===== src/rtl/dm_cache_circuit.sv =====
// Direct-mapped read-only cache (256 lines x 4 words) with its backing 32K-word memory.
// A miss fills the whole line one word per cycle, then completes from FILL_DONE.
module dm_cache_circuit #(
    parameter int ADDR_W      = 15,
    parameter int WORD_W      = 32,
    parameter int LINES       = 256,
    parameter int BLOCK_WORDS = 4,
    parameter int MEM_WORDS   = 32768
) (
    input  logic              clk,
    input  logic              rst,
    input  logic [ADDR_W-1:0] address,
    output logic              hit,
    output logic              finish
);

    localparam int OFF_W  = $clog2(BLOCK_WORDS);
    localparam int IDX_W  = $clog2(LINES);
    localparam int TAG_W  = ADDR_W - IDX_W - OFF_W;
    localparam int MEM_AW = $clog2(MEM_WORDS);

    typedef enum logic [1:0] {COMPARE, FETCH, FILL_DONE} state_e;

    state_e            state_q, state_d;
    logic [OFF_W-1:0]  cnt_q, cnt_d;
    logic [LINES-1:0]  valid_q, valid_d;
    logic [TAG_W-1:0]  tag_q  [LINES];
    logic [WORD_W-1:0] data_q [LINES][BLOCK_WORDS];

    logic [TAG_W-1:0]  req_tag;
    logic [IDX_W-1:0]  req_idx;
    logic [OFF_W-1:0]  req_off;
    logic              hit_int;
    logic              fill_last;
    logic [MEM_AW-1:0] mem_addr;
    logic [WORD_W-1:0] mem_rdata;
    logic [WORD_W-1:0] rd_word_unused;

    assign req_tag = address[ADDR_W-1 -: TAG_W];
    assign req_idx = address[OFF_W +: IDX_W];
    assign req_off = address[OFF_W-1:0];

    assign hit_int   = valid_q[req_idx] && (tag_q[req_idx] == req_tag);
    assign fill_last = (state_q == FETCH) && (cnt_q == OFF_W'(BLOCK_WORDS - 1));

    // Main memory holds mem[i] = i and is never written, so its read port is the address itself.
    assign mem_addr  = MEM_AW'({req_tag, req_idx, cnt_q});
    assign mem_rdata = WORD_W'(mem_addr);

    // Requested word; kept for observation only, there is no data port.
    assign rd_word_unused = data_q[req_idx][req_off];

    assign hit    = (state_q == COMPARE) && hit_int;
    assign finish = hit || (state_q == FILL_DONE);

    always_comb begin
        state_d = state_q;
        cnt_d   = cnt_q;
        valid_d = valid_q;
        case (state_q)
            COMPARE: begin
                if (!hit_int) begin
                    cnt_d   = '0;
                    state_d = FETCH;
                end
            end
            FETCH: begin
                cnt_d = cnt_q + 1'b1;
                if (fill_last) begin
                    valid_d[req_idx] = 1'b1;
                    state_d          = FILL_DONE;
                end
            end
            FILL_DONE: state_d = COMPARE;
            default:   state_d = COMPARE;
        endcase
    end

    always_ff @(posedge clk or negedge rst) begin
        if (!rst) begin
            state_q <= COMPARE;
            cnt_q   <= '0;
            valid_q <= '0;
        end else begin
            state_q <= state_d;
            cnt_q   <= cnt_d;
            valid_q <= valid_d;
        end
    end

    // Line storage is not reset; a line is only trusted once its valid bit is set at fill end.
    always_ff @(posedge clk) begin
        if (state_q == FETCH) begin
            data_q[req_idx][cnt_q] <= mem_rdata;
            if (fill_last) begin
                tag_q[req_idx] <= req_tag;
            end
        end
    end

endmodule


===== config.mk =====
export PLATFORM = asap7
export DESIGN_NAME = dm_cache_circuit
export DESIGN_NICKNAME = d
export VERILOG_FILES = /design/src/rtl/dm_cache_circuit.sv
export SDC_FILE = /design/constraint.sdc
export NUM_CORES = 1
export LEC_CHECK = 0
export ABC_AREA = 1
export BUFFER_PORTS_ARGS = -buffer_cell BUFx4_ASAP7_75t_R
export CORE_UTILIZATION = 39
export CORNER = BC
export DETAILED_ROUTE_END_ITERATION = 8
export PLACE_DENSITY = 0.63
export SLEW_MARGIN = 0
export SYNTH_ARGS = -nofsm -noshare
export SYNTH_HDL_FRONTEND = slang
export SYNTH_SLANG_ARGS = --single-unit

===== constraint.sdc =====
# times in ps, capacitances in fF
create_clock -name clk -period 390 [get_ports clk]
set_input_delay 39 -clock clk [delete_from_list [all_inputs] [get_ports clk]]
set_output_delay 39 -clock clk [all_outputs]
set_load 2 [all_outputs]

===== asap7_excerpts/config.mk =====
# Some lines of asap7/config.mk
# A value set with ?= is a default, which the design's own settings replace.
export DONT_USE_CELLS          = *x1p*_ASAP7* *xp*_ASAP7*
export DONT_USE_CELLS          += SDF* ICG*
export PLACE_DENSITY ?= 0.60
export MIN_ROUTING_LAYER       ?= M2
export MIN_CLK_ROUTING_LAYER   ?= M4
export MAX_ROUTING_LAYER       ?= M7

===== asap7_excerpts/tech.lef =====
# Some lines of asap7/lef/asap7_tech_1x_201209.lef
LAYER M1
  TYPE ROUTING ;
  DIRECTION VERTICAL ;
  PITCH 0.036 ;
  WIDTH 0.018 ;
END M1
LAYER M2
  TYPE ROUTING ;
  DIRECTION HORIZONTAL ;
  WIDTH 0.018 ;
  PITCH 0.045 0.036 ;
END M2
LAYER M3
  TYPE ROUTING ;
  DIRECTION VERTICAL ;
  PITCH 0.036 ;
  WIDTH 0.018 ;
END M3
LAYER M4
  TYPE ROUTING ;
  DIRECTION HORIZONTAL ;
  PITCH 0.048 ;
  WIDTH 0.024 ;
END M4
LAYER M5
  TYPE ROUTING ;
  DIRECTION VERTICAL ;
  PITCH 0.048 ;
  WIDTH 0.024 ;
END M5
LAYER M6
  TYPE ROUTING ;
  DIRECTION HORIZONTAL ;
  PITCH 0.064 ;
  WIDTH 0.032 ;
END M6
LAYER M7
  TYPE ROUTING ;
  DIRECTION VERTICAL ;
  PITCH 0.064 ;
  WIDTH 0.032 ;
  TYPE ROUTING ;
  DIRECTION VERTICAL ;
END M7
# Some lines of asap7/lef/asap7sc7p5t_28_R_1x_220121a.lef
SITE asap7sc7p5t
  CLASS CORE ;
  SIZE 0.054 BY 0.270 ;
END asap7sc7p5t

===== asap7_excerpts/setRC.tcl =====
# Some lines of asap7/setRC.tcl
# Resistance in kohm and capacitance in fF, per um of wire. Final timing uses extracted values instead.
set_layer_rc -layer M2 -resistance 4.62311E-02 -capacitance 1.84542E-01
set_layer_rc -layer M3 -resistance 3.63251E-02 -capacitance 1.53955E-01
set_layer_rc -layer M4 -resistance 2.03083E-02 -capacitance 1.89434E-01
set_layer_rc -layer M5 -resistance 1.93005E-02 -capacitance 1.71593E-01
set_layer_rc -layer M6 -resistance 1.18619E-02 -capacitance 1.76146E-01
set_layer_rc -layer M7 -resistance 1.25311E-02 -capacitance 1.47030E-01
set_wire_rc -signal -resistance 3.23151E-02 -capacitance 1.73323E-01
set_wire_rc -clock -resistance 5.13971E-02 -capacitance 1.44549E-01

===== asap7_excerpts/cells.lib =====
/* Parts of the Liberty data used for synthesis and timing (excerpt, values as in the source). It
   holds, for a selection of cell families, the type with the most total area after synthesis. Some
   cells of the worst setup path after synthesis are included. Some of that path's arcs have their
   delay table, with only the index points near the path's slews and loads. All files have the units
   and conditions of the first. Everything else is left out. */
/* asap7/lib/NLDM/asap7sc7p5t_AO_RVT_FF_nldm_211120.lib.gz */
library (asap7sc7p5t_AO_RVT_FF_nldm_211120) {
  delay_model : table_lookup;
  capacitive_load_unit (1,ff);
  leakage_power_unit : "1pW";
  time_unit : "1ps";
  voltage_unit : "1V";
  input_threshold_pct_fall : 50;
  input_threshold_pct_rise : 50;
  nom_temperature : 0;
  nom_voltage : 0.77;
  output_threshold_pct_fall : 50;
  output_threshold_pct_rise : 50;
  slew_lower_threshold_pct_fall : 10;
  slew_lower_threshold_pct_rise : 10;
  slew_upper_threshold_pct_fall : 90;
  slew_upper_threshold_pct_rise : 90;
  operating_conditions (PVT_0P77V_0C) {
    process : 1;
    temperature : 0;
    voltage : 0.77;
  }
  lu_table_template (delay_template_7x7_x1) {
    variable_1 : input_net_transition;
    variable_2 : total_output_net_capacitance;
  }
  cell (AO21x1_ASAP7_75t_R) {
    area : 0.08748;
    leakage_power () {
      value : 82.0151;
    }
    pin (Y) {
      direction : output;
      function : "(A1 * A2) + (B)";
      max_capacitance : 46.08;
    }
    pin (A1) {
      direction : input;
      capacitance : 0.620008;
    }
    pin (A2) {
      direction : input;
      capacitance : 0.634173;
    }
    pin (B) {
      direction : input;
      capacitance : 0.634463;
    }
  }
  cell (AOI21x1_ASAP7_75t_R) {
    area : 0.11664;
    pin (Y) {
      direction : output;
      function : "(!A1 * !B) + (!A2 * !B)";
      max_capacitance : 23.04;
      timing () {
        related_pin : "A1";
        timing_sense : negative_unate;
        timing_type : combinational;
        cell_rise (delay_template_7x7_x1) {
          index_1 ("5, 10, 20, 40");
          index_2 ("0.72, 1.44, 2.88");
          values ( \
            "7.00437, 8.97875, 12.7661", \
            "8.06032, 10.0689, 13.8955", \
            "9.52115, 11.8893, 16.1288", \
            "11.7436, 14.5985, 19.5889" \
          );
        }
      }
    }
    pin (A1) {
      direction : input;
      capacitance : 1.23979;
    }
    pin (A2) {
      direction : input;
      capacitance : 1.08977;
    }
    pin (B) {
      direction : input;
      capacitance : 1.24162;
    }
  }
}
/* asap7/lib/NLDM/asap7sc7p5t_INVBUF_RVT_FF_nldm_220122.lib.gz */
library (asap7sc7p5t_INVBUF_RVT_FF_nldm_211120) {
  lu_table_template (delay_template_7x7_x1) {
    variable_1 : input_net_transition;
    variable_2 : total_output_net_capacitance;
  }
  cell (BUFx6f_ASAP7_75t_R) {
    area : 0.1458;
    pin (Y) {
      direction : output;
      function : "A";
      max_capacitance : 184.32;
      timing () {
        related_pin : "A";
        timing_sense : positive_unate;
        timing_type : combinational;
        cell_fall (delay_template_7x7_x1) {
          index_1 ("10, 20");
          index_2 ("2.88, 5.76, 11.52");
          values ( \
            "13.3651, 14.9841, 17.745", \
            "16.4406, 18.0847, 20.795" \
          );
        }
      }
    }
    pin (A) {
      direction : input;
      capacitance : 1.33316;
    }
  }
  cell (INVx5_ASAP7_75t_R) {
    area : 0.10206;
    pin (Y) {
      direction : output;
      function : "!A";
      max_capacitance : 184.32;
      timing () {
        related_pin : "A";
        timing_sense : negative_unate;
        timing_type : combinational;
        cell_fall (delay_template_7x7_x1) {
          index_1 ("10, 20, 40");
          index_2 ("2.88, 5.76, 11.52");
          values ( \
            "5.29277, 7.09776, 9.98421", \
            "6.59726, 9.01964, 12.7441", \
            "8.20061, 11.4463, 16.4159" \
          );
        }
      }
    }
    pin (A) {
      direction : input;
      capacitance : 3.22842;
    }
  }
}
/* asap7/lib/NLDM/asap7sc7p5t_OA_RVT_FF_nldm_211120.lib.gz */
library (asap7sc7p5t_OA_RVT_FF_nldm_211120) {
  lu_table_template (delay_template_7x7_x1) {
    variable_1 : input_net_transition;
    variable_2 : total_output_net_capacitance;
  }
  cell (OAI21x1_ASAP7_75t_R) {
    area : 0.11664;
    pin (Y) {
      direction : output;
      function : "(!A1 * !A2) + (!B)";
      max_capacitance : 46.08;
      timing () {
        related_pin : "A2";
        timing_sense : negative_unate;
        timing_type : combinational;
        cell_fall (delay_template_7x7_x1) {
          index_1 ("10, 20");
          index_2 ("0.72, 1.44");
          values ( \
            "7.03989, 8.62288", \
            "8.36556, 10.1542" \
          );
        }
      }
    }
    pin (A1) {
      direction : input;
      capacitance : 1.23921;
    }
    pin (A2) {
      direction : input;
      capacitance : 1.07892;
    }
    pin (B) {
      direction : input;
      capacitance : 1.37889;
    }
  }
}
/* asap7/lib/NLDM/asap7sc7p5t_SIMPLE_RVT_FF_nldm_211120.lib.gz */
library (asap7sc7p5t_SIMPLE_RVT_FF_nldm_250407) {
  cell (NOR2x1_ASAP7_75t_R) {
    area : 0.08748;
    cell_leakage_power : 45.8729;
    leakage_power () {
      value : 45.8729;
    }
    pin (Y) {
      direction : output;
      function : "(!A * !B)";
      max_capacitance : 46.08;
    }
    pin (A) {
      direction : input;
      capacitance : 1.08944;
    }
    pin (B) {
      direction : input;
      capacitance : 1.10419;
    }
  }
}
/* asap7/lib/NLDM/asap7sc7p5t_SEQ_RVT_FF_nldm_220123.lib */
library (asap7sc7p5t_SEQ_RVT_FF_nldm_220123) {
  cell (DFFHQNx1_ASAP7_75t_R) {
    area : 0.2916;
    leakage_power () {
      value : 150.698;
    }
    pin (QN) {
      direction : output;
      function : "IQN";
      max_capacitance : 46.08;
    }
    pin (CLK) {
      direction : input;
      capacitance : 0.52201;
    }
    pin (D) {
      direction : input;
      capacitance : 0.62135;
    }
    ff (IQN,IQNN) {
      clocked_on : "CLK";
      next_state : "!D";
    }
  }
}

Word-level counts from Yosys, hierarchy flattened
Memories as Yosys holds them, arrays and structs flattened.
Index checks and enable logic that the tools add are counted.
{"block": "word_totals", "regBits": 260, "ramBits": 1280, "inputBits": 17, "out_inout_bits": 2, "memories": 1}
{"memory": "tag_q", "words": 256, "width": 5, "read_ports": 1, "rd_clocked_by_memory_dff": 0, "write_ports": 1, "line_no": "27", "source": "logic [TAG_W-1:0] tag_q [LINES];"}
{"block": "classes", "n_addsub": 1, "n_lt_le_gt_ge": 2, "n_eq_ne": 6, "muxes": 12, "bitwise_logic": 1, "n_reduce_logical": 10}
{"operator": "bitwise OR 256 bit", "count": 1}
{"operator": "< comparator 8 x 9 -> 1 bit, second input constant", "count": 1}
{"operator": "binary-select mux 1 bit (select 8 bit)", "count": 1}
{"operator": "demux 1 bit (select 8 bit)", "count": 1}
{"operator": ">= comparator 8 x 1 -> 1 bit, second input constant", "count": 1}
{"operator": "case mux 2 bit (2 select lines)", "count": 2}
{"operator": "2-to-1 mux 2 bit", "count": 3}
{"operator": "AND reduction 2 bit", "count": 3}
{"operator": "== test 5 bit", "count": 1}
{"operator": "2-to-1 mux 1 bit", "count": 5}
{"operator": "== test 2 bit, second input constant", "count": 2}
{"operator": "logical AND 1 bit", "count": 4}
{"operator": "inequality test 2 bit, second input constant", "count": 2}
{"operator": "adder 2 x 1 -> 2 bit, second input constant", "count": 1}
{"operator": "== test 2 x 1 -> 1 bit, second input constant", "count": 1}
{"operator": "logical NOT 2 bit", "count": 1}
{"operator": "nonzero test 2 bit", "count": 1}
{"operator": "logical OR 1 bit", "count": 1}

Logic depth before layout (Yosys ltp)
{"block": "logic_depth", "depth_word": 5, "depth_mapped": 19}

Worst setup path after synthesis
Ideal clock, no wire load.
{"block": "synth_timing", "path_kind": "input to output", "start": "input address[2]", "end": "output finish", "t_arrival_ps": 269.7, "t_required_ps": 351.0, "slack_ps": 81.3, "path_stages": 18, "cell_sequence": "BUFx6f INVx5 BUFx6f BUFx2 NOR2x1 OAI21x1 AOI21x1 NOR2x1 AOI21x1 NOR2x1 INVx1 OAI21x1 NAND2x1 OAI21x1 NAND3x1 NOR2x1 AOI21x1 NOR2x1"}
{"block": "synth_via", "elab_chain_cells": 5, "elab_cells_between_ends": 7}
{"item": "start: declaration", "line_no": "12", "source": "input logic [ADDR_W-1:0] address,"}
{"item": "memory read (256 x 5 bit) or binary-select mux 1 bit (select 8 bit) (tied branches)"}
{"item": "== test 5 bit or 2-to-1 mux 1 bit (tied branches)", "line_no": "43", "source": "assign hit_int = valid_q[req_idx] && (tag_q[req_idx] == req_tag);"}
{"item": "logical AND 1 bit *", "line_no": "43"}
{"item": "logical AND 1 bit *", "line_no": "53", "source": "assign hit = (state_q == COMPARE) && hit_int;"}
{"item": "logical OR 1 bit *", "line_no": "54", "source": "assign finish = hit || (state_q == FILL_DONE);"}
{"item": "end: declaration", "line_no": "14", "source": "output logic finish"}
Every way passes the cells marked *; elsewhere a longest branch is shown, timed or not. The select of a mux whose other input is x is not followed.

Worst setup path after layout
Ends and elaborated chain as after synthesis.

Cells and area after synthesis, for the excerpt's cell types
{"cell": "DFFHQNx1", "count": 1280, "area_um2": 373.248}
{"cell": "NOR2x1", "count": 1922, "area_um2": 168.137}
{"cell": "AO21x1", "count": 1433, "area_um2": 125.359}
{"cell": "OAI21x1", "count": 599, "area_um2": 69.867}
{"cell": "AOI21x1", "count": 407, "area_um2": 47.472}
{"cell": "BUFx6f", "count": 17, "area_um2": 2.479}
{"cell": "INVx5", "count": 1, "area_um2": 0.102}
{"cell": "types not in the excerpt (24)", "count": 3209, "area_um2": 335.398}
{"cell": "total", "count": 8868, "area_um2": 1122.062}

Slew, load and delay along the worst setup path after synthesis
Ideal clock, no wire load.
{"block": "synth_launch", "path_kind": "input to output", "port_arrival_ps": 39.0}
{"cell": "BUFx6f", "pins": "A->Y", "edge_in_out": "rise->rise", "in_slew_ps": 0.0, "fanout": 6, "load_cap_fF": 11.87, "arc_delay_ps": 14.4}
{"cell": "INVx5", "pins": "A->Y", "edge_in_out": "rise->fall", "in_slew_ps": 15.2, "fanout": 7, "load_cap_fF": 9.24, "arc_delay_ps": 10.1}
{"cell": "BUFx6f", "pins": "A->Y", "edge_in_out": "fall->fall", "in_slew_ps": 12.9, "fanout": 10, "load_cap_fF": 5.88, "arc_delay_ps": 15.9}
{"cell": "BUFx2", "pins": "A->Y", "edge_in_out": "fall->fall", "in_slew_ps": 8.5, "fanout": 10, "load_cap_fF": 11.02, "arc_delay_ps": 26.9}
{"cell": "NOR2x1", "pins": "B->Y", "edge_in_out": "fall->rise", "in_slew_ps": 30.0, "fanout": 1, "load_cap_fF": 1.08, "arc_delay_ps": 11.9}
{"cell": "OAI21x1", "pins": "A2->Y", "edge_in_out": "rise->fall", "in_slew_ps": 15.4, "fanout": 1, "load_cap_fF": 1.24, "arc_delay_ps": 9.0}
{"cell": "AOI21x1", "pins": "A1->Y", "edge_in_out": "fall->rise", "in_slew_ps": 15.3, "fanout": 1, "load_cap_fF": 1.05, "arc_delay_ps": 9.8}
{"cell": "NOR2x1", "pins": "A->Y", "edge_in_out": "rise->fall", "in_slew_ps": 15.2, "fanout": 1, "load_cap_fF": 1.24, "arc_delay_ps": 11.1}
{"cell": "AOI21x1", "pins": "A1->Y", "edge_in_out": "fall->rise", "in_slew_ps": 12.4, "fanout": 1, "load_cap_fF": 1.05, "arc_delay_ps": 9.4}
{"cell": "NOR2x1", "pins": "A->Y", "edge_in_out": "rise->fall", "in_slew_ps": 20.5, "fanout": 2, "load_cap_fF": 1.77, "arc_delay_ps": 14.0}
{"cell": "INVx1", "pins": "A->Y", "edge_in_out": "fall->rise", "in_slew_ps": 15.9, "fanout": 1, "load_cap_fF": 1.08, "arc_delay_ps": 9.1}
{"cell": "OAI21x1", "pins": "A2->Y", "edge_in_out": "rise->fall", "in_slew_ps": 11.0, "fanout": 1, "load_cap_fF": 1.05, "arc_delay_ps": 7.9}
{"cell": "NAND2x1", "pins": "A->Y", "edge_in_out": "fall->rise", "in_slew_ps": 18.5, "fanout": 1, "load_cap_fF": 1.08, "arc_delay_ps": 13.0}
{"cell": "OAI21x1", "pins": "A2->Y", "edge_in_out": "rise->fall", "in_slew_ps": 14.2, "fanout": 1, "load_cap_fF": 1.28, "arc_delay_ps": 8.9}
{"cell": "NAND3x1", "pins": "C->Y", "edge_in_out": "fall->rise", "in_slew_ps": 11.6, "fanout": 1, "load_cap_fF": 1.05, "arc_delay_ps": 14.0}
{"cell": "NOR2x1", "pins": "A->Y", "edge_in_out": "rise->fall", "in_slew_ps": 16.9, "fanout": 2, "load_cap_fF": 2.20, "arc_delay_ps": 14.1}
{"cell": "AOI21x1", "pins": "A2->Y", "edge_in_out": "fall->rise", "in_slew_ps": 17.0, "fanout": 3, "load_cap_fF": 3.27, "arc_delay_ps": 17.0}
{"cell": "NOR2x1", "pins": "B->Y", "edge_in_out": "rise->fall", "in_slew_ps": 25.3, "fanout": 1, "load_cap_fF": 2.00, "arc_delay_ps": 14.0}
{"block": "synth_capture", "t_arrival_ps": 269.7, "t_required_ps": 351.0, "slack_ps": 81.3}

==> qor.txt <==
Final Hold Fails = 0
Slew @ Worst Pin = 316 ps
I/O Buffers = 16
period utilisation layout = 103%
worst-path maximum fanout = 11
Worst path top cell family by delay = simple AND/OR/NAND/NOR gates
FF+latch count, synth = 1,540
register area share after synthesis = 42.0%
min-delay worst type = input pin to register
max_slew headroom = 1.40%
Rows = 198
largest net degree at the start of global routing = 89
Setup CP Type = input pin to primary output
Starting Density = 39.2%
clk slew on worst S/H paths = 13 ps
Slew Viols, Final = 0
RePlAce Congestion = 0.608
most instantiated library cell after synthesis = NOR2x1
ant diodes = 0
Syn Inst Count = 8,868
htree depth = 3
fin worst setup slack = -11.3 ps
sequential power share = 45.7%
Core ar. = 2860 sq um
failing checks = setup timing
CP Capture Type = primary output
Psw = 3.76 mW
fraction of registers with async set/reset = 16.9%
fin nets = 9,156
latest clock arrival within the worst-skew pair = 84 ps
Hold Path Origin = address[11]
CP startpoint = address[2]
DP Cell Count = 9,603
Overall Power = 14.4 mW
CP dominant cell by count = NOR2x1
Die Footprint = 3100 sq um
via count = 77.5k
Clock power frac = 39.5%
Mean Syn Cell Area = 0.127 sq um
unrepaired setup endpoints after global routing = true
Distinct cells, synth = 31
Detailed Routing Iterations Pass 1 = 7
DPL Wire Length = 19,700 microns
WL per Instance = 2.92 microns
vias in the first global route = 68.1k
final setup fails = 2
Routed Antenna Nets = 0
total CTS buffers = 83
combinational share of power = 14.8%
Mapped Area = 1120 sq um
crit path buf inv count = 5
DR vias/cell = 7.90
CTS root buf = BUFx16f
Critical Path Source Type = input pin
status = finished with violations
die height = 55.6 microns
top post-synthesis cells by area = DFFHQNx1 33%, NOR2x1 15%, AO21x1 11%, DFFASRHQNx1 8.8%, OAI21x1 6.2%
Ys Warns = 1
top cells by count, synth = 1,922 x NOR2x1, 1,433 x AO21x1, 1,280 x DFFHQNx1
clock skew = 12.0 ps
CP max stage delay = 29 ps
PD cells = 11,900 nW/um^2
starting DRC count in detailed routing = 1,298
Routed Wire Length = 28,600 microns
global-route wire length before repair = 41,500 microns
Remaining DRCs = 0
fin cells = 9,802
worst reg2reg startpoint = state_q[1]
Max-cap violations = 0
GRT Util Overall = 10.8%
TNS Setup = -16.8 ps
clk buf depth = 3
global route total overflow = 0
Worst path slowest cell = BUFx3
Area growth, synth to finish = 7.85%
Internal = 10.6 mW
Critical Path RT = 351 ps
CP cell instances = BUFx16f, INVx6, NOR2x2, BUFx3, BUFx3, AOI22x1, AOI21x1, NOR2x1, AOI21x1, NOR2x1, NAND3x1, NAND2x1, OAI21x1, OAI21x1, NOR2x1, AOI21x1, NOR2x1, BUFx4f
die width = 55.6 microns
min Tclk post-route = 401 ps
share of layout cells above drive strength 1 = 11.1%
Worst EP arrival = 362 ps
Sw Ratio = 26.2%
I/O pin count = 19
Worst VDD drop = 0.00755 V
Synth area leader = DFFHQNx1
Yosys top cell area share = 33.3%
Max Fclk = 2490 MHz
CTS tree = done
CTS Sinks = 1,540
Lkg Pwr = 756 nW
commonest register cell after synthesis = DFFHQNx1
[registers in the layout, indices dropped and copies added, names as in the netlist]
signal   flops
state_q      2
cnt_q        2
tag_q     1280
valid_q    256
[metrics by stage]
step / hold WS [ps] / instance area, sq um / utilization, % / worst slack, ps
after floorplan: 22.1 / 1130 / - / 81.3
after global routing: 11.3 / 1210 / 42.3 / -16.2
after global placement: 36.9 / 1160 / 40.4 / -12.1
after detailed placement: 36.6 / 1160 / 40.4 / -9.92
after CTS: 1.05 / 1200 / 42.1 / -12.5
final: 22.0 / 1210 / 42.3 / -11.3
[cell usage in the layout (no fill, tap or decap), types with 2 or more instances in the layout]
| cell type | netlist | final |
|---|---|---|
| AND3x1 | 361 | 355 |
| BUFx4f | 14 | 14 |
| BUFx5 | 13 | 8 |
| BUFx12 | 0 | 7 |
| AO21x1 | 1433 | 1433 |
| BUFx12f | 13 | 13 |
| NAND3x1 | 8 | 8 |
| BUFx2 | 442 | 29 |
| INVx5 | 1 | 4 |
| BUFx16f | 0 | 11 |
| AOI22x1 | 153 | 153 |
| AND2x4 | 2 | 2 |
| OAI21x1 | 599 | 599 |
| DFFHQNx1 | 1280 | 1280 |
| OAI22x1 | 144 | 144 |
| DFFASRHQNx1 | 260 | 260 |
| INVx3 | 0 | 16 |
| TIEHIx1 | 1 | 260 |
| AND3x2 | 0 | 6 |
| INVx1 | 844 | 843 |
| NAND2x2 | 3 | 6 |
| NAND2x1 | 531 | 528 |
| BUFx24 | 0 | 91 |
| INVx6 | 0 | 3 |
| OA21x2 | 3 | 3 |
| NOR2x2 | 3 | 25 |
| OR2x2 | 42 | 42 |
| BUFx3 | 94 | 302 |
| INVx2 | 2 | 3 |
| BUFx6f | 17 | 179 |
| AND2x2 | 247 | 247 |
| AO22x1 | 11 | 11 |
| AOI21x1 | 407 | 407 |
| BUFx4 | 15 | 7 |
| NOR3x1 | 2 | 2 |
| NOR2x1 | 1922 | 1900 |
[layer usage]
| metal | vias up | track usage (%) | routed length [microns] |
|---|---|---|---|
| M1 | 28923 | - | - |
| M2 | 43762 | 26.9 | 11200 |
| M3 | 4514 | 21.8 | 13700 |
| M4 | 282 | 2.53 | 3260 |
| M5 | 0 | 1.40 | 485 |
| M6 | 0 | 0.0375 | 0 |
| M7 | - | 0.00178 | 0 |
[final timing paths]
kind / slack (ps) / depth (start not counted) / endpoint
max: -11 / 18 / finish
min: 22 / 4 / tag_q[7][1]
max reg2reg: 56 / 9 / valid_q[235]
min reg2reg: 37 / 1 / valid_q[194]
max in group asynchronous: 283 / 6 / valid_q[96]
min in group asynchronous: 23 / 5 / valid_q[123]
[power by group through the flow]
stage	sequential, mW	clock (mW)	combinational [mW]
CTS	6.57	5.71	2.09
global placement	6.76	0	2.06
detailed placement	6.76	0	2.07
global route	6.58	5.87	2.21
finish	6.57	5.68	2.12
floorplan	6.74	0	1.72
[area by class of cell]
class | count | area, sq um
repair inverters | 1 | 0.117
multi-input cells | 5871 | 564
well taps | 596 | 17.4
inverters | 848 | 37.5
clock buffers | 128 | 45.0
repair buffers | 534 | 61.5
tie cells | 260 | 11.4
clock inverters | 24 | 1.98
fillers | 13385 | 1650
flip-flops and latches | 1540 | 472
[worst reg2reg max path: stages, from the launching register on]
cell and delay [ps]:
DFFASRHQNx1 45, INVx1 13, NOR2x1 17, AND3x1 54, BUFx6f 32, AND3x2 48, BUFx3 39, AND2x2 39
INVx1 13, NAND2x1 10
[repair_timing]
item	in CTS	in global routing
gates cloned	0	2
setup buffers	9	22
hold buffers	16	0
endpoints found under the hold margin	181	0
gates resized for setup	3	43
pin swaps	24	35
setup endpoints to repair	2	2
[cells by family (layout without fill, tap and decap cells)]
logic type	after synthesis	count (layout)	share of synthesized area, %
flops	1540	1540	42.0
compound gates	2750	2750	25.6
simple gates	3121	3121	24.4
buf+inv	1456	1535	7.86
other cells	1	260	0.00390
No activity file was read; power rests on OpenSTA's default activity.
